<file path="src/rtl/iod_clk_train_pkg.sv">
// Shared types and default constants for the IOD clock-training sequencer.
// The FSM state encoding lives here so the top and any debug tooling agree on it.
package iod_clk_train_pkg;

  typedef enum logic [3:0] {
    IDLE,
    LOAD,
    SETTLE,
    CLEAR,
    SAMPLE,
    EVAL,
    STEP,
    CENTER_CALC,
    CENTER_MOVE,
    NEXT,
    DONE
  } train_state_t;

  localparam int unsigned DEF_NUM_LANES     = 4;
  localparam int unsigned DEF_TAP_W         = 7;
  localparam int unsigned DEF_SETTLE_CYCLES = 8;
  localparam int unsigned DEF_SAMPLE_CYCLES = 16;
  localparam int unsigned DEF_MIN_EYE       = 4;
  localparam logic [2:0]  DEF_EM_WIDTH      = 3'b001;

  // Larger of two cycle counts; sizes the shared settle/sample counter.
  function automatic int unsigned max2(input int unsigned a, input int unsigned b);
    return (a > b) ? a : b;
  endfunction

endpackage

</file>
<file path="src/rtl/iod_eye_run_tracker.sv">
// Longest-clean-run tracker for one tap sweep.
// Each valid strobe presents one tap's verdict. A clean tap extends the open
// run; a dirty tap closes it. The best run is replaced only on a strictly
// longer length, so among equal runs the earliest one is kept. Because the
// best is refreshed while a run grows, a run still open at the end of the
// sweep is already accounted for. Lengths use TAP_W+1 bits so a run covering
// every tap does not wrap.
module iod_eye_run_tracker #(
  parameter int unsigned TAP_W = 7
) (
  input  logic             clk,
  input  logic             rst_n,
  input  logic             clear,
  input  logic             valid,
  input  logic             clean,
  input  logic [TAP_W-1:0] tap,
  output logic [TAP_W:0]   best_start,
  output logic [TAP_W:0]   best_len
);

  localparam logic [TAP_W:0] LEN_ONE = (TAP_W+1)'(1);

  logic [TAP_W:0] cur_start;
  logic [TAP_W:0] cur_len;
  logic [TAP_W:0] ext_start;
  logic [TAP_W:0] ext_len;

  // Candidate run if the current tap turns out clean.
  always_comb begin
    ext_start = cur_start;
    if (cur_len == '0) begin
      ext_start = {1'b0, tap};
    end
    ext_len = cur_len + LEN_ONE;
  end

  // Open-run and best-run registers, wiped at the start of each lane sweep.
  always_ff @(posedge clk or negedge rst_n) begin
    if (!rst_n) begin
      cur_start  <= '0;
      cur_len    <= '0;
      best_start <= '0;
      best_len   <= '0;
    end else if (clear) begin
      cur_start  <= '0;
      cur_len    <= '0;
      best_start <= '0;
      best_len   <= '0;
    end else if (valid) begin
      if (clean) begin
        cur_start <= ext_start;
        cur_len   <= ext_len;
        if (ext_len > best_len) begin
          best_start <= ext_start;
          best_len   <= ext_len;
        end
      end else begin
        cur_len <= '0;
      end
    end
  end

endmodule

</file>
<file path="src/rtl/iod_clk_train_ctrl.sv">
// Multi-lane clock-training sequencer for IOD receive lanes with the eye
// monitor enabled. Lanes are trained one after another: the delay line is
// swept upward tap by tap, the early/late flags are accumulated at every tap,
// and the lane is finally parked at the centre of its longest clean run.
// Lanes whose best run is shorter than MIN_EYE are flagged in TRAIN_ERR and
// reloaded to tap 0.
// Optional build macro CLK_TRAIN_EYE_REPORT_EN adds the EYE_WIDTH output
// (per-lane best run length).
module iod_clk_train_ctrl
  import iod_clk_train_pkg::*;
#(
  parameter int unsigned NUM_LANES     = DEF_NUM_LANES,
  parameter int unsigned TAP_W         = DEF_TAP_W,
  parameter int unsigned SETTLE_CYCLES = DEF_SETTLE_CYCLES,
  parameter int unsigned SAMPLE_CYCLES = DEF_SAMPLE_CYCLES,
  parameter int unsigned MIN_EYE       = DEF_MIN_EYE,
  parameter logic [2:0]  EM_WIDTH      = DEF_EM_WIDTH
) (
  input  logic                         FAB_CLK,
  input  logic                         ARST_N,
  input  logic                         TRAIN_START,
  output logic                         TRAIN_BUSY,
  output logic                         TRAIN_DONE,
  output logic [NUM_LANES-1:0]         TRAIN_ERR,
  input  logic [NUM_LANES-1:0]         EYE_MONITOR_EARLY,
  input  logic [NUM_LANES-1:0]         EYE_MONITOR_LATE,
  output logic [NUM_LANES-1:0]         EYE_MONITOR_CLEAR_FLAGS,
  output logic [2:0]                   EYE_MONITOR_LANE_WIDTH,
  output logic [NUM_LANES-1:0]         DELAY_LINE_LOAD,
  output logic [NUM_LANES-1:0]         DELAY_LINE_MOVE,
  output logic [NUM_LANES-1:0]         DELAY_LINE_DIRECTION,
  input  logic [NUM_LANES-1:0]         DELAY_LINE_OUT_OF_RANGE,
`ifdef CLK_TRAIN_EYE_REPORT_EN
  output logic [NUM_LANES*(TAP_W+1)-1:0] EYE_WIDTH,
`endif
  output logic [NUM_LANES*TAP_W-1:0]   LANE_TAP
);

  localparam int unsigned LANE_W  = (NUM_LANES > 1) ? $clog2(NUM_LANES) : 1;
  localparam int unsigned CNT_MAX = max2(SETTLE_CYCLES, SAMPLE_CYCLES);
  localparam int unsigned CNT_W   = (CNT_MAX > 1) ? $clog2(CNT_MAX + 1) : 1;

  localparam logic [TAP_W-1:0]  TAP_LAST    = '1;
  localparam logic [TAP_W-1:0]  TAP_ONE     = TAP_W'(1);
  localparam logic [LANE_W-1:0] LANE_LAST   = LANE_W'(NUM_LANES - 1);
  localparam logic [LANE_W-1:0] LANE_ONE    = LANE_W'(1);
  localparam logic [CNT_W-1:0]  SETTLE_LAST = CNT_W'(SETTLE_CYCLES - 1);
  localparam logic [CNT_W-1:0]  SAMPLE_LAST = CNT_W'(SAMPLE_CYCLES - 1);
  localparam logic [CNT_W-1:0]  CNT_ONE     = CNT_W'(1);
  localparam logic [TAP_W:0]    MIN_EYE_LEN = (TAP_W+1)'(MIN_EYE);

  train_state_t state;
  train_state_t state_nxt;

  logic [LANE_W-1:0]    lane;
  logic [TAP_W-1:0]     tap;
  logic [CNT_W-1:0]     cnt;
  logic                 dirty;
  logic                 phase;
  logic [NUM_LANES-1:0] lane_sel;
  logic                 lane_flag;
  logic                 lane_oor;
  logic [TAP_W:0]       best_start;
  logic [TAP_W:0]       best_len;
  logic [TAP_W:0]       centre;
  logic                 at_centre;
  logic                 eye_fail;

  assign EYE_MONITOR_LANE_WIDTH = EM_WIDTH;

  iod_eye_run_tracker #(
    .TAP_W (TAP_W)
  ) u_tracker (
    .clk        (FAB_CLK),
    .rst_n      (ARST_N),
    .clear      (state == LOAD),
    .valid      (state == EVAL),
    .clean      (!dirty),
    .tap        (tap),
    .best_start (best_start),
    .best_len   (best_len)
  );

  // Per-lane selection, centre arithmetic and lane-pass decision.
  always_comb begin
    lane_sel       = '0;
    lane_sel[lane] = 1'b1;
    lane_flag      = EYE_MONITOR_EARLY[lane] | EYE_MONITOR_LATE[lane];
    lane_oor       = DELAY_LINE_OUT_OF_RANGE[lane];
    centre         = best_start + (best_len >> 1);
    at_centre      = ({1'b0, tap} == centre);
    eye_fail       = (best_len < MIN_EYE_LEN);
  end

  // FSM state register.
  always_ff @(posedge FAB_CLK or negedge ARST_N) begin
    if (!ARST_N) begin
      state <= IDLE;
    end else begin
      state <= state_nxt;
    end
  end

  // Next-state decode and single-cycle strobes for the selected lane.
  always_comb begin
    state_nxt               = state;
    TRAIN_BUSY              = (state != IDLE);
    TRAIN_DONE              = 1'b0;
    EYE_MONITOR_CLEAR_FLAGS = '0;
    DELAY_LINE_LOAD         = '0;
    DELAY_LINE_MOVE         = '0;
    DELAY_LINE_DIRECTION    = '0;
    case (state)
      IDLE: begin
        if (TRAIN_START) state_nxt = LOAD;
      end
      LOAD: begin
        DELAY_LINE_LOAD = lane_sel;
        state_nxt       = SETTLE;
      end
      SETTLE: begin
        if (cnt == SETTLE_LAST) state_nxt = CLEAR;
      end
      CLEAR: begin
        EYE_MONITOR_CLEAR_FLAGS = lane_sel;
        state_nxt               = SAMPLE;
      end
      SAMPLE: begin
        if (cnt == SAMPLE_LAST) state_nxt = EVAL;
      end
      EVAL: begin
        if ((tap == TAP_LAST) || lane_oor) state_nxt = CENTER_CALC;
        else                               state_nxt = STEP;
      end
      STEP: begin
        DELAY_LINE_MOVE      = lane_sel;
        DELAY_LINE_DIRECTION = lane_sel;
        state_nxt            = SETTLE;
      end
      CENTER_CALC: begin
        if (eye_fail) begin
          DELAY_LINE_LOAD = lane_sel;
          state_nxt       = NEXT;
        end else begin
          state_nxt = CENTER_MOVE;
        end
      end
      CENTER_MOVE: begin
        if (at_centre) begin
          state_nxt = NEXT;
        end else if (!phase) begin
          DELAY_LINE_MOVE = lane_sel;
        end
      end
      NEXT: begin
        if (lane == LANE_LAST) state_nxt = DONE;
        else                   state_nxt = LOAD;
      end
      DONE: begin
        TRAIN_DONE = 1'b1;
        state_nxt  = IDLE;
      end
      default: state_nxt = IDLE;
    endcase
  end

  // Sweep datapath: lane/tap tracking, cycle counting, flag accumulation, results.
  always_ff @(posedge FAB_CLK or negedge ARST_N) begin
    if (!ARST_N) begin
      lane      <= '0;
      tap       <= '0;
      cnt       <= '0;
      dirty     <= 1'b0;
      phase     <= 1'b0;
      TRAIN_ERR <= '0;
      LANE_TAP  <= '0;
    end else begin
      case (state)
        IDLE: begin
          if (TRAIN_START) begin
            TRAIN_ERR <= '0;
            lane      <= '0;
          end
        end
        LOAD: begin
          tap <= '0;
          cnt <= '0;
        end
        SETTLE: begin
          cnt <= (cnt == SETTLE_LAST) ? '0 : cnt + CNT_ONE;
        end
        CLEAR: begin
          dirty <= 1'b0;
          cnt   <= '0;
        end
        SAMPLE: begin
          dirty <= dirty | lane_flag;
          cnt   <= (cnt == SAMPLE_LAST) ? '0 : cnt + CNT_ONE;
        end
        STEP: begin
          tap <= tap + TAP_ONE;
        end
        CENTER_CALC: begin
          phase <= 1'b0;
          if (eye_fail) begin
            TRAIN_ERR[lane] <= 1'b1;
            tap             <= '0;
          end
        end
        CENTER_MOVE: begin
          if (!at_centre) begin
            if (!phase) tap <= tap - TAP_ONE;
            phase <= !phase;
          end
        end
        NEXT: begin
          LANE_TAP[lane*TAP_W +: TAP_W] <= tap;
          if (lane != LANE_LAST) lane <= lane + LANE_ONE;
        end
        default: ;
      endcase
    end
  end

`ifdef CLK_TRAIN_EYE_REPORT_EN
  // Per-lane best clean-run length, captured as each lane completes.
  always_ff @(posedge FAB_CLK or negedge ARST_N) begin
    if (!ARST_N) begin
      EYE_WIDTH <= '0;
    end else if (state == NEXT) begin
      EYE_WIDTH[lane*(TAP_W+1) +: (TAP_W+1)] <= best_len;
    end
  end
`else
  // Eye-width reporting not built; best_len is consumed only by the centre logic.
`endif

endmodule
</file>
<file path="config.mk">
export PLATFORM = ihp-sg13g2
export DESIGN_NAME = iod_clk_train_ctrl
export DESIGN_NICKNAME = d
export VERILOG_FILES = /design/src/rtl/iod_clk_train_pkg.sv /design/src/rtl/iod_eye_run_tracker.sv /design/src/rtl/iod_clk_train_ctrl.sv
export SDC_FILE = /design/constraint.sdc
export NUM_CORES = 1
export LEC_CHECK = 0
export BUFFER_PORTS_ARGS = -buffer_cell sg13g2_buf_2
export CELL_PAD_IN_SITES_DETAIL_PLACEMENT = 0
export CELL_PAD_IN_SITES_GLOBAL_PLACEMENT = 1
export CORE_AREA = 20 20 180 222
export DETAILED_ROUTE_END_ITERATION = 8
export DIE_AREA = 0 0 200 242
export GPL_ROUTABILITY_DRIVEN = 0
export PLACE_DENSITY_LB_ADDON = 0.1
export SLEW_MARGIN = 0
export SYNTH_ARGS = -nofsm -noshare
export SYNTH_HDL_FRONTEND = slang
export SYNTH_SLANG_ARGS = --single-unit
</file>
<file path="constraint.sdc">
create_clock -name FAB_CLK -period 1.55 [get_ports FAB_CLK]
set_input_delay 0.155 -clock FAB_CLK [delete_from_list [all_inputs] [get_ports FAB_CLK]]
set_output_delay 0.155 -clock FAB_CLK [all_outputs]
set_load 0.005 [all_outputs]
</file>
---- Word level (Yosys, flattened, before mapping) ----
Index checks and enable logic that the tools add are counted.
W data, S select, Z words.
word-level totals
  bits in writable memories ............... 0
  flip-flop bits (word level) ............. 84
  memories kept ........................... 0
  input bits .............................. 15
  word-level logic and storage cells ...... 133
  output and inout port bits .............. 53
  bits in read-only memories .............. 0
  bits in latches ......................... 0
cells by class
  multiply operators ...................... 1
  div/mod/pow operators ................... 0
  bitwise gates (word level) .............. 3
  shifts and indexed selects .............. 2
  magnitude comparators ................... 4
  $add $sub $neg .......................... 7
  equal/unequal tests ..................... 25
  reduce and logical (&&, ||, !) cells .... 23
  multiplexer cells ....................... 56
operator list
  operator                   number
  $mux W8                    15
  $mux W4                    12
  $pmux W4 S9                1
  $neg A5 Y34                1
  $shift A7 B34 Y28 const A  1
  $shiftx A7 B34 Y28         1
  $bwmux W28                 1
  $pmux W7 S4                1
  $pmux W4 S2                3
  $mux W7                    3
  $ne A2 B2 Y1 const B       9
  $eq A4 B3 Y1 const B       4
  $pmux W5 S3                1
  $eq A4 B4 Y1 const B       3
  $reduce_bool A2 Y1         6
  $mux W5                    2
  $reduce_and A3 Y1          3
  $add A8 B1 Y8 const B      1
  $add A8 B7 Y8              1
  $eq A4 B2 Y1 const B       2
  $eq A7 B8 Y1               1
  $gt A8 B8 Y1               1
  $logic_not A8 Y1           1
  $lt A8 B3 Y1 const B       1
  30 further kinds           46

---- Longest topological paths before layout ----
Gate-level depths: netlist (run 1).
  depth in word-level cells ............... 7
  depth in mapped cells ................... 14
  depth with buffers taken out ............ 9

---- Modules after synthesis ----
A second synthesis (run 1) with hierarchy kept.
unflattened totals
  cells, all modules ...................... 652
  area total of the unflattened synthesis .. 9831.4 µm²
by module, submodules not included
  module               times used  area each (µm²)  cells each
  iod_clk_train_ctrl   1           6311.5           433
  iod_eye_run_tracker  1           3519.8           219

---- Worst setup path after synthesis (run 1) ----
Ideal clock, no wire load.
  kind .................................... reg-to-reg
  from .................................... register u_tracker.cur_len[3]
  to ...................................... register u_tracker.best_len[4]
  library setup time ...................... 0.127 ns
  setup slack ............................. -0.140 ns
  data required time ...................... 1.423 ns
  arrival ................................. 1.563 ns
  period minus slack after synthesis ...... 1.690 ns
  path buffers ............................ 5
  stages on the path, launching flop included .. 15
  cells stage by stage .................... dfrbpq_1 > buf_8 > and4_1 > buf_8 > and2_2 > buf_8 > nand3_1 > xor2_1 > nand2_2 > and4_1 > o21ai_1 > buf_4 > nand2_2 > buf_8 > o21ai_1
on the way
  word-level cells in the longest chain between the ends .. 5
RTL lines
  item                                                  line                       source
  from (decl)                                           iod_eye_run_tracker.sv:24  logic [TAP_W:0] cur_len;
  from (signal assigned)                                iod_eye_run_tracker.sv:52  cur_len <= ext_len;
  $add A8 B1 Y8 *                                       iod_eye_run_tracker.sv:34  ext_len = cur_len + LEN_ONE;
  branches (longest 4 deep; another with $gt A8 B8 Y1)  n/a
  to (signal assigned)                                  iod_eye_run_tracker.sv:55  best_len <= ext_len;
  to (decl)                                             iod_eye_run_tracker.sv:18  output logic [TAP_W:0] best_len
Mark *: on every way between the ends. The select of a mux whose other input is x is not followed.
A chain may end at the register's enable or synchronous reset.

---- Worst setup path in the final report (run 1) ----
  from .................................... register u_tracker.best_len[5]
  to ...................................... output port DELAY_LINE_MOVE[1]
on the way
  word-level cells in the longest chain between the ends .. 4
RTL lines
  item           line                       source
  $add A8 B7 Y8  iod_clk_train_ctrl.sv:90   centre = best_start + (best_len >> 1);
  $eq A7 B8 Y1   iod_clk_train_ctrl.sv:91   at_centre = ({1'b0, tap} == centre);
  $mux W4        iod_clk_train_ctrl.sv:149  if (at_centre) begin
  $pmux W4 S2    iod_clk_train_ctrl.sv:113  case (state)
  to (decl)      iod_clk_train_ctrl.sv:30   output logic [NUM_LANES-1:0] DELAY_LINE_MOVE,
Every way passes these cells.

==> flow_metrics.py, run 1 <==
metrics = {
    "clocking": {
        "cts_buffers": 17,
        "cts-root-buf": "buf_8",
        "cts_tree": "built",
        "htreeDepth": 4,
        "hold_buffers": 0,
        "clockBufferDepth": 2,
        "cts.sinks": 84,
        "clk_pin_slew_ns": 0.03,
        "clk_latency_ns": 0.30,
    },
    "floorplanning": {
        "die_area_mm2": 0.0484,
        "io_pins": 68,
        "die_h_um": 242,
        "nWellTaps": 0,
        "fp-row-count": 52,
        "start_util_pct": 29.9,
        "die_w_um": 200,
        "core_mm2": 0.0314,
    },
    "yosys": {
        "synth.cell_area_mm2": 0.00938,
        "synth.avg_cell_area_um2": 15.1,
        "yosysWarnings": 1,
        "syn_inst": 621,
        "yosysSeqAreaShare_pct": 43.9,
        "synth_ff_type": "dfrbpq_1",
        "synth_seq_cells": 84,
        "synth_common_cells": "dfrbpq_1, nand2_1, nor2_1",
        "synth_top_area_share_pct": 43.9,
        "yosysMostFrequentCell": "dfrbpq_1",
        "yosysTopAreaCell": "dfrbpq_1",
        "synth_area_leaders": "dfrbpq_1, mux2_1, nand2_1",
        "synth_cell_type_count": 35,
    },
    "setup_path": {
        "startpoint_type": "flip-flop",
        "slowest_stage": "dfrbpq_1",
        "crit_chain": "a22oi_1, o21ai_1, a21oi_1, nand2b_1, mux2_1, a221oi_1, buf_2, or2_1, and2_2, nor2_1, buf_2",
        "cp.arrival_ns": 1.84,
        "crit_buf_inv": 2,
        "r2r-start": "u_tracker.best_len[1]",
        "critPathMaxFanout": 4,
        "r2r_end": "tap[3]",
        "crit_required_ns": 1.39,
        "reg2regPathDepth": 12,
        "max_stage_delay_ns": 0.24,
        "ff2ff_setup_slack_ns": -0.20,
        "crit_family": "compound AO/OA/AOI/OAI gates",
        "path_class": "flip-flop to output pin",
        "cp_common_cell": "buf_2",
        "end_kind": "output pin",
    },
    "timing": {
        "final.min_clock_period_ns": 2.00,
        "hold_violations": 0,
        "finalWorstSetupSlack_ns": -0.446,
        "tightest_slew_ns": 0.276,
        "setup_viol": 32,
        "slew_viol_final": 0,
        "fin_crit_sh_pct": 129,
        "max_slew_margin_pct": 89.0,
        "finClkSkew_ns": 0.00483,
        "fanout_violations": 1,
        "rsz0062_at_grt": "true",
        "timing.fmax_mhz": 501,
    },
    "route": {
        "vias": 4847,
        "viasPerCell": 5.86,
        "drt_first_pass_iters": 4,
        "drtIter0Drc": 211,
        "detail-route-antenna-nets": 0,
        "wirelength_mm": 22.3,
        "wl_per_cell_um": 27.0,
        "drcViolationCount": 0,
    },
    "layout": {
        "drive_above_1_share_pct": 20.3,
        "final_cells": 827,
        "final_core_util_pct": 37.4,
        "diodes": 0,
        "area_delta_synth_final_pct": 25.2,
        "nNetsFinal": 832,
        "final_area_mm2": 0.0117,
    },
    "place": {
        "dp_cells": 773,
        "hpwlAfterDp_mm": 17.6,
        "place_area_mm2": 0.0105,
        "port_buffers": 64,
    },
    "power": {
        "powerDensity_mw_per_mm2": 774,
        "leakagePower_nw": 1290,
        "fin_total_pwr_w": 0.00909,
        "peakVddDrop_mv": 17.2,
    },
    "hold_path": {
        "hold_path.class": "primary input to flip-flop",
        "hold_path_depth": 3,
        "hold_end": "state[0]",
        "hp-start": "TRAIN_START",
    },
    "grt": {
        "grt_overflow": 0,
        "grt_usage_pct": 6.29,
        "antenna_found_initial": 0,
        "grt_pass1_vias": 5099,
        "grt_pass1_wl_mm": 34.4,
        "grt_max_degree": 17,
    },
    "status": {
        "violations": "max-fanout violations, negative setup slack",
        "status": "finished with violations",
    },
    "job": {
        "maxCapViolCount": 0,
    },
}
worst max-delay path by stage:
stage                                        from  cells after the start                    end  slack, ns
final                       u_tracker.best_len[5]                     11     DELAY_LINE_MOVE[1]      -0.45
after global routing      u_tracker.best_start[1]                     11     DELAY_LINE_MOVE[1]      -0.65
after CTS                   u_tracker.best_len[1]                     11     DELAY_LINE_MOVE[1]      -0.48
after detailed placement    u_tracker.best_len[1]                     11                 tap[5]      -0.23
after global placement      u_tracker.best_len[1]                     11     DELAY_LINE_MOVE[1]      -0.21
after floorplan              u_tracker.cur_len[1]                     14  u_tracker.best_len[4]      -0.11
layer usage:
metal,track usage (%),up-vias,wire [um]
Metal1,-,2575,-
Metal2,15.6,2180,12200
Metal3,10.0,92,9550
Metal4,0.100,0,597
Metal5,0,-,0
cell usage in the layout (no fill, tap or decap), types with 11 or more instances in the layout:
master,instances
inv_1,42
nor2_1,57
nand3_1,19
nand2_1,63
a221oi_1,14
nand2b_1,15
xnor2_1,13
buf_2,93
nor3_1,20
dfrbpq_1,79
buf_1,133
a21o_1,13
nand2_2,13
a22oi_1,11
mux2_1,35
buf_16,16
o21ai_1,57
a21oi_1,41
flip-flops by register name, summed over array words and instances, names as in the netlist:
name / flops
u_tracker.cur_start: 8
u_tracker.best_start: 8
u_tracker.best_len: 8
TRAIN_ERR: 4
dirty: 1
state: 4
u_tracker.cur_len: 8
cnt: 5
tap: 7
LANE_TAP: 28
phase: 1
lane: 2
what timing repair did:
| item | 4_1_cts | 5_1_grt |
|---|---|---|
| gates cloned | 0 | 0 |
| pin swaps | 18 | 21 |
| setup buffers | 22 | 12 |
| resized for setup | 21 | 37 |
| endpoints found under the setup margin | 40 | 57 |
power by group:
part           total (W)  switching [W]  internal (W)
Sequential       0.00379       0.000267       0.00353
Clock            0.00231       0.000745       0.00157
Combinational    0.00298        0.00168       0.00130
metrics by stage:
stage	setup WS [ns]	hold slack (ns)	setup TNS [ns]
6_report	-0.446	0.0929	-6.26
4_1_cts	-0.477	0.0600	-7.00
5_1_grt	-0.654	0.0699	-10.98
2_1_floorplan	-0.112	0.252	-1.19
3_3_place_gp	-0.215	0.272	-3.72
3_5_place_dp	-0.225	0.273	-4.20
logic make-up (layout without fill, tap and decap cells):
family | Yosys count | count (layout) | share of synthesized area [%]
simple gates | 245 | 245 | 21.9
compound gates | 143 | 143 | 15.4
buf+inv | 94 | 299 | 8.86
flops | 84 | 84 | 43.9
mux | 36 | 36 | 7.17
xor+xnor | 17 | 17 | 2.63
other cells | 2 | 3 | 0.155
cell type report:
cell class | count | area [um2]
Clock inverter | 12 | 65.3
Timing Repair Buffer | 237 | 2010
Inverter | 33 | 196
Fill cell | 2052 | 19700
Clock buffer | 17 | 749
Multi-Input combinational cell | 441 | 4580
Sequential cell | 84 | 4120
Tie cell | 3 | 21.8
worst reg2reg max path: cells and delay by family (launching register included):
| family | cells | stage delay [ns] |
|---|---|---|
| buf+inv | 3 | 0.34 |
| flops | 1 | 0.19 |
| compound gates | 6 | 0.72 |
| simple gates | 3 | 0.36 |
No activity file was read; power rests on OpenSTA's default activity.
==> run 2: changes to the inputs <==
--- a/config.mk
+++ b/config.mk
@@ -8,9 +8,9 @@
 export BUFFER_PORTS_ARGS = -buffer_cell sg13g2_buf_2
 export CELL_PAD_IN_SITES_DETAIL_PLACEMENT = 0
 export CELL_PAD_IN_SITES_GLOBAL_PLACEMENT = 1
-export CORE_AREA = 20 20 180 222
+export CORE_AREA = 22 22 182 224
 export DETAILED_ROUTE_END_ITERATION = 8
-export DIE_AREA = 0 0 200 242
+export DIE_AREA = 0 0 204 246
 export GPL_ROUTABILITY_DRIVEN = 0
 export PLACE_DENSITY_LB_ADDON = 0.1
 export SLEW_MARGIN = 0
==> constraint.sdc (replaced) <==
create_clock -name FAB_CLK -period 1.9 [get_ports FAB_CLK]
set_input_delay 0.095 -clock FAB_CLK [delete_from_list [all_inputs] [get_ports FAB_CLK]]
set_output_delay 0.095 -clock FAB_CLK [all_outputs]
set_load 0.005 [all_outputs]
==> run 2 against run 1 <==
  * The run still ends with max-fanout violations, negative setup slack unresolved
  * Worst setup slack improved by 0.41 ns
  * Utilization fell by 3.2 points
  * Clock skew rose by 0.0066 ns
  * Worst hold slack got worse by 0.050 ns
  * Non-clock buffer count fell by 77
  * Largest power group unchanged
==> flow_metrics.py, run 2 (synthesis gave the netlist of run 1 again) <==
metrics = {
    "layout": {
        "final_common_cell": "buf_1",
        "multi_input_area_mm2": 0.00445,
        "drive_above_1_share_pct": 16.0,
        "final_cell_mix": "buf_1, dfrbpq_1, buf_2",
        "final_area_mm2": 0.0109,
        "largest_reg_flops": 28,
        "final_cells": 750,
        "top_register": "LANE_TAP",
        "diodes": 0,
        "nFillCells": 2151,
        "nNetsFinal": 755,
        "register_area_mm2": 0.00413,
        "area_delta_synth_final_pct": 16.6,
    },
    "setup_path": {
        "ff2ff_setup_slack_ns": 0.08,
        "reg2regPathDepth": 13,
        "crit_buf_inv": 2,
        "crit_chain": "nand3_1, a221oi_1, nand3b_1, and4_1, o21ai_1, a221oi_1, buf_2, or2_2, and2_2, nor2_1, buf_2",
        "crit_family": "simple AND/OR/NAND/NOR gates",
        "r2r_end": "tap[6]",
        "crit_required_ns": 1.80,
        "max_stage_delay_ns": 0.21,
        "slowest_stage": "a221oi_1",
        "r2r-start": "u_tracker.best_start[1]",
        "path_class": "flip-flop to output pin",
        "end_kind": "output pin",
        "critPathMaxFanout": 4,
        "cp.arrival_ns": 1.84,
        "startpoint_type": "flip-flop",
    },
    "power": {
        "sw_frac_of_total_pct": 29.7,
        "switchingPower_w": 0.00214,
        "leakagePower_nw": 1360,
        "powerDensity_mw_per_mm2": 657,
        "p_clk_share_pct": 26.5,
        "intPower_w": 0.00505,
        "peakVddDrop_mv": 5.78,
        "p_seq_share_pct": 43.4,
        "pwr-share-comb_pct": 30.2,
    },
    "clocking": {
        "cts_tree": "built",
        "clk_pin_slew_ns": 0.03,
        "clk_latency_ns": 0.31,
        "clockBufferDepth": 2,
        "htreeDepth": 4,
        "cts_buffers": 17,
        "cts.sinks": 84,
        "cts-root-buf": "buf_8",
        "hold_buffers": 0,
    },
    "floorplanning": {
        "die_area_mm2": 0.0502,
        "start_util_pct": 29.3,
        "io_pins": 68,
        "die_h_um": 246,
        "nWellTaps": 0,
        "core_mm2": 0.0320,
        "die_w_um": 204,
        "fp-row-count": 53,
    },
    "job": {
        "maxCapViolCount": 0,
    },
    "timing": {
        "tightest_slew_ns": 0.350,
        "final.min_clock_period_ns": 1.94,
        "fanout_violations": 1,
        "hold_violations": 0,
        "finalWorstSetupSlack_ns": -0.0398,
        "rsz0062_at_grt": "true",
        "timing.fmax_mhz": 516,
        "max_slew_margin_pct": 86.1,
        "setup_viol": 4,
        "slew_viol_final": 0,
        "finClkSkew_ns": 0.0114,
        "fin_tns_setup_ns": -0.114,
        "fin_crit_sh_pct": 102,
    },
    "route": {
        "vias": 4713,
        "detail-route-antenna-nets": 0,
        "drcViolationCount": 0,
        "drtIter0Drc": 211,
        "drt_first_pass_iters": 4,
        "viasPerCell": 6.28,
        "wl_per_cell_um": 30.1,
        "wirelength_mm": 22.5,
    },
    "hold_path": {
        "hold_path_depth": 3,
        "hold_path.class": "primary input to flip-flop",
        "hold_end": "state[0]",
        "hp-start": "TRAIN_START",
    },
    "grt": {
        "grt_overflow": 0,
        "grt_pass1_wl_mm": 35.0,
        "grt_usage_pct": 6.19,
        "antenna_found_initial": 0,
        "grt_pass1_vias": 5009,
        "grt_max_degree": 17,
    },
    "status": {
        "status": "finished with violations",
        "violations": "max-fanout violations, negative setup slack",
    },
    "place": {
        "port_buffers": 64,
        "dp_cells": 698,
        "place_ws_ns": -0.0258,
        "hpwlAfterDp_mm": 17.2,
        "place_area_mm2": 0.00986,
    },
}
## run 2: cell count changes in the layout (fill, tap and decap cells not counted), sizes merged
cell	previous run	this run
buf	254	177
## run 2: power groups by stage
| stage | sequential (W) | combinational (W) | clock (W) |
|---|---|---|---|
| 3_5_place_dp | 0.00316 | 0.00202 | 0 |
| 4_1_cts | 0.00313 | 0.00210 | 0.00194 |
| 6_report | 0.00312 | 0.00217 | 0.00190 |
| 5_1_grt | 0.00317 | 0.00245 | 0.00201 |
| 2_1_floorplan | 0.00298 | 0.00156 | 0 |
| 3_3_place_gp | 0.00315 | 0.00201 | 0 |
## run 2: timing repair
item                                    4_1_cts  5_1_grt
pin swaps                                     9       14
endpoints found under the setup margin        8       26
resized for setup                             8       19
setup buffers                                11       12
## run 2: worst min-delay path, delay by kind of cell
kind | cells | cell delay [ns]
buffers and inverters | 1 | 0.07
AND/OR/NAND/NOR | 2 | 0.14
## run 2: metal layers
metal,up-vias,track usage [%],wire length [um],part of all wire [%]
Metal5,-,0,15,0.067
Metal4,4,0.306,619,2.7
Metal3,103,10.1,10300,46
Metal2,2183,14.9,11600,52
Metal1,2423,-,-,-
## run 2: layout make-up
| type | instances | share of cell area, % |
|---|---|---|
| Clock buffer | 17 | 6.85 |
| Clock inverter | 12 | 0.597 |
| Inverter | 33 | 1.66 |
| Multi-Input combinational cell | 441 | 40.7 |
| Sequential cell | 84 | 37.8 |
| Tie cell | 3 | 0.199 |
| Timing Repair Buffer | 160 | 12.2 |
## run 2: through the flow
step	hold slack (ns)	util, %	power (W)
3_3_place_gp	0.271	30.8	0.00517
2_1_floorplan	0.192	-	0.00454
5_1_grt	0.0385	34.1	0.00763
4_1_cts	0.0233	33.7	0.00717
3_5_place_dp	0.270	30.8	0.00518
6_report	0.0428	34.1	0.00719
## run 2: worst max path at each step
stage | cells after the start | start | slack (ns) | endpoint
final | 11 | u_tracker.best_start[1] | -0.04 | DELAY_LINE_MOVE[3]
after global routing | 11 | u_tracker.best_start[1] | -0.24 | DELAY_LINE_MOVE[0]
after CTS | 11 | u_tracker.best_len[1] | -0.06 | DELAY_LINE_MOVE[0]
after detailed placement | 11 | u_tracker.best_len[1] | -0.03 | DELAY_LINE_MOVE[3]
after global placement | 11 | u_tracker.best_len[1] | 0.02 | DELAY_LINE_MOVE[3]
after floorplan | 14 | u_tracker.cur_len[3] | 0.21 | u_tracker.best_len[4]
==> run 3: changes to the inputs <==
--- a/config.mk
+++ b/config.mk
@@ -6,9 +6,11 @@
 export NUM_CORES = 1
 export LEC_CHECK = 0
 export BUFFER_PORTS_ARGS = -buffer_cell sg13g2_buf_2
+export CAP_MARGIN = 20
 export CELL_PAD_IN_SITES_DETAIL_PLACEMENT = 0
 export CELL_PAD_IN_SITES_GLOBAL_PLACEMENT = 1
 export CORE_AREA = 22 22 182 224
+export CTS_BUF_LIST = sg13g2_buf_8
 export DETAILED_ROUTE_END_ITERATION = 8
 export DIE_AREA = 0 0 204 246
 export GPL_ROUTABILITY_DRIVEN = 0
==> run 3 against run 2 <==
  * Count of clock-buffer cells in the layout unchanged
  * Clock power down 38%
  * Combinational power about the same
  * The run ends with max-fanout violations unresolved
==> flow_metrics.py, run 3 (synthesis gave the netlist of run 1 again) <==
metrics = {
    "status": {
        "status": "finished with violations",
        "violations": "max-fanout violations",
    },
    "layout": {
        "final_common_cell": "buf_1",
        "top_register": "LANE_TAP",
        "largest_reg_flops": 28,
        "diodes": 0,
        "area_delta_synth_final_pct": 12.7,
        "final_core_util_pct": 33.0,
        "final_cell_mix": "buf_1, dfrbpq_1, nand2_1",
        "nNetsFinal": 753,
        "drive_above_1_share_pct": 15.5,
        "final_area_mm2": 0.0106,
    },
    "power": {
        "leakagePower_nw": 1370,
        "switchingPower_w": 0.00202,
        "pwr-share-comb_pct": 33.8,
        "p_clk_share_pct": 18.2,
        "p_seq_share_pct": 48.0,
        "fin_total_pwr_w": 0.00648,
        "powerDensity_mw_per_mm2": 613,
        "sw_frac_of_total_pct": 31.1,
        "intPower_w": 0.00446,
        "peakVddDrop_mv": 5.51,
    },
    "setup_path": {
        "startpoint_type": "flip-flop",
        "crit_buf_inv": 2,
        "critPathMaxFanout": 4,
        "max_stage_delay_ns": 0.22,
        "cp.arrival_ns": 1.78,
        "crit_chain": "nand3_1, a221oi_1, nand3b_1, and4_1, o21ai_1, a221oi_1, buf_2, or2_2, and2_2, nor2_1, buf_2",
        "cp.depth": 11,
        "path_class": "flip-flop to output pin",
        "crit_required_ns": 1.80,
        "crit_family": "simple AND/OR/NAND/NOR gates",
        "slowest_stage": "a221oi_1",
        "end_kind": "output pin",
        "ff2ff_setup_slack_ns": 0.10,
        "reg2regPathDepth": 13,
    },
    "route": {
        "wl_per_cell_um": 30.0,
        "detail-route-antenna-nets": 0,
        "vias": 4705,
        "wirelength_mm": 22.4,
        "viasPerCell": 6.29,
        "drtIter0Drc": 205,
        "drt_first_pass_iters": 4,
        "drcViolationCount": 0,
    },
    "clocking": {
        "cts_tree": "built",
        "clk_pin_slew_ns": 0.03,
        "htreeDepth": 4,
        "clockBufferDepth": 2,
        "cts.sinks": 84,
        "clk_latency_ns": 0.23,
        "cts_buffers": 17,
        "cts-root-buf": "buf_8",
        "hold_buffers": 0,
    },
    "floorplanning": {
        "die_h_um": 246,
        "fp-row-count": 53,
        "start_util_pct": 29.3,
        "io_pins": 68,
        "core_mm2": 0.0320,
        "die_area_mm2": 0.0502,
        "nWellTaps": 0,
        "die_w_um": 204,
    },
    "timing": {
        "finClkSkew_ns": 0.00356,
        "max_slew_margin_pct": 85.1,
        "final.min_clock_period_ns": 1.87,
        "fin_crit_sh_pct": 98.6,
        "hold_violations": 0,
        "slew_viol_final": 0,
        "setup_viol": 0,
        "fanout_violations": 1,
        "fin_tns_setup_ns": 0,
        "rsz0062_at_grt": "true",
        "tightest_slew_ns": 0.374,
        "timing.fmax_mhz": 534,
    },
    "grt": {
        "grt_max_degree": 17,
        "antenna_found_initial": 0,
        "grt_pass1_vias": 5024,
        "grt_overflow": 0,
        "grt_usage_pct": 6.15,
        "grt_pass1_wl_mm": 35.0,
    },
    "place": {
        "hpwlAfterDp_mm": 17.2,
        "port_buffers": 64,
        "place_area_mm2": 0.00986,
    },
    "hold_path": {
        "hold_path_depth": 3,
        "hold_path.class": "primary input to flip-flop",
    },
    "job": {
        "maxCapViolCount": 0,
    },
}
[run 3: stage by stage]
stage	std cells	hold WS, ns	worst slack, ns
floorplan	622	0.192	0.210
global placement	698	0.271	0.0183
detailed placement	698	0.270	-0.0258
CTS	737	0.0884	0.0109
global route	748	0.0909	-0.147
finish	748	0.106	0.0262
[run 3: path summary, 6_finish.rpt]
path                                        endpoint                    start
worst max-delay path              DELAY_LINE_MOVE[3]  u_tracker.best_start[1]
worst min-delay path                        state[0]              TRAIN_START
worst max register to register                tap[6]  u_tracker.best_start[1]
worst min register to register          LANE_TAP[13]             LANE_TAP[13]
max in group asynchronous       u_tracker.cur_len[6]                   ARST_N
min in group asynchronous               TRAIN_ERR[2]                   ARST_N
[run 3: cell type report]
cell class / instances / area [um2]
fillers: 2181 / 21400
clock inverters: 12 / 65.3
tie cells: 3 / 21.8
clock buffers: 17 / 401
repair buffers: 158 / 1320
inverters: 33 / 181
multi-input cells: 441 / 4450
flip-flops and latches: 84 / 4130
[run 3: tightest hold or removal path, cell delays in order]
cell	delay [ns]
buf_2	0.07
nor2_1	0.08
nor4_1	0.06
[run 3: per-layer routing]
metal   GRT usage (%)  vias up  wire [um]
Metal5              0        -         45
Metal4          0.385        7        890
Metal3           10.1      102      10300
Metal2           14.6     2179      11200
Metal1              -     2417          -
[run 3: what timing repair did]
item / 4_1_cts / 5_1_grt
gates resized for setup: 8 / 16
endpoints found under the hold margin: 0 / 0
pin swaps: 6 / 15
endpoints found under the setup margin: 5 / 26
setup buffers: 10 / 11
[run 3: power groups by stage]
stage | Clock (W) | Sequential, W | Combinational [W]
detailed placement | 0 | 0.00316 | 0.00202
global placement | 0 | 0.00315 | 0.00201
global route | 0.00128 | 0.00317 | 0.00248
finish | 0.00118 | 0.00311 | 0.00219
floorplan | 0 | 0.00298 | 0.00156
CTS | 0.00122 | 0.00312 | 0.00209
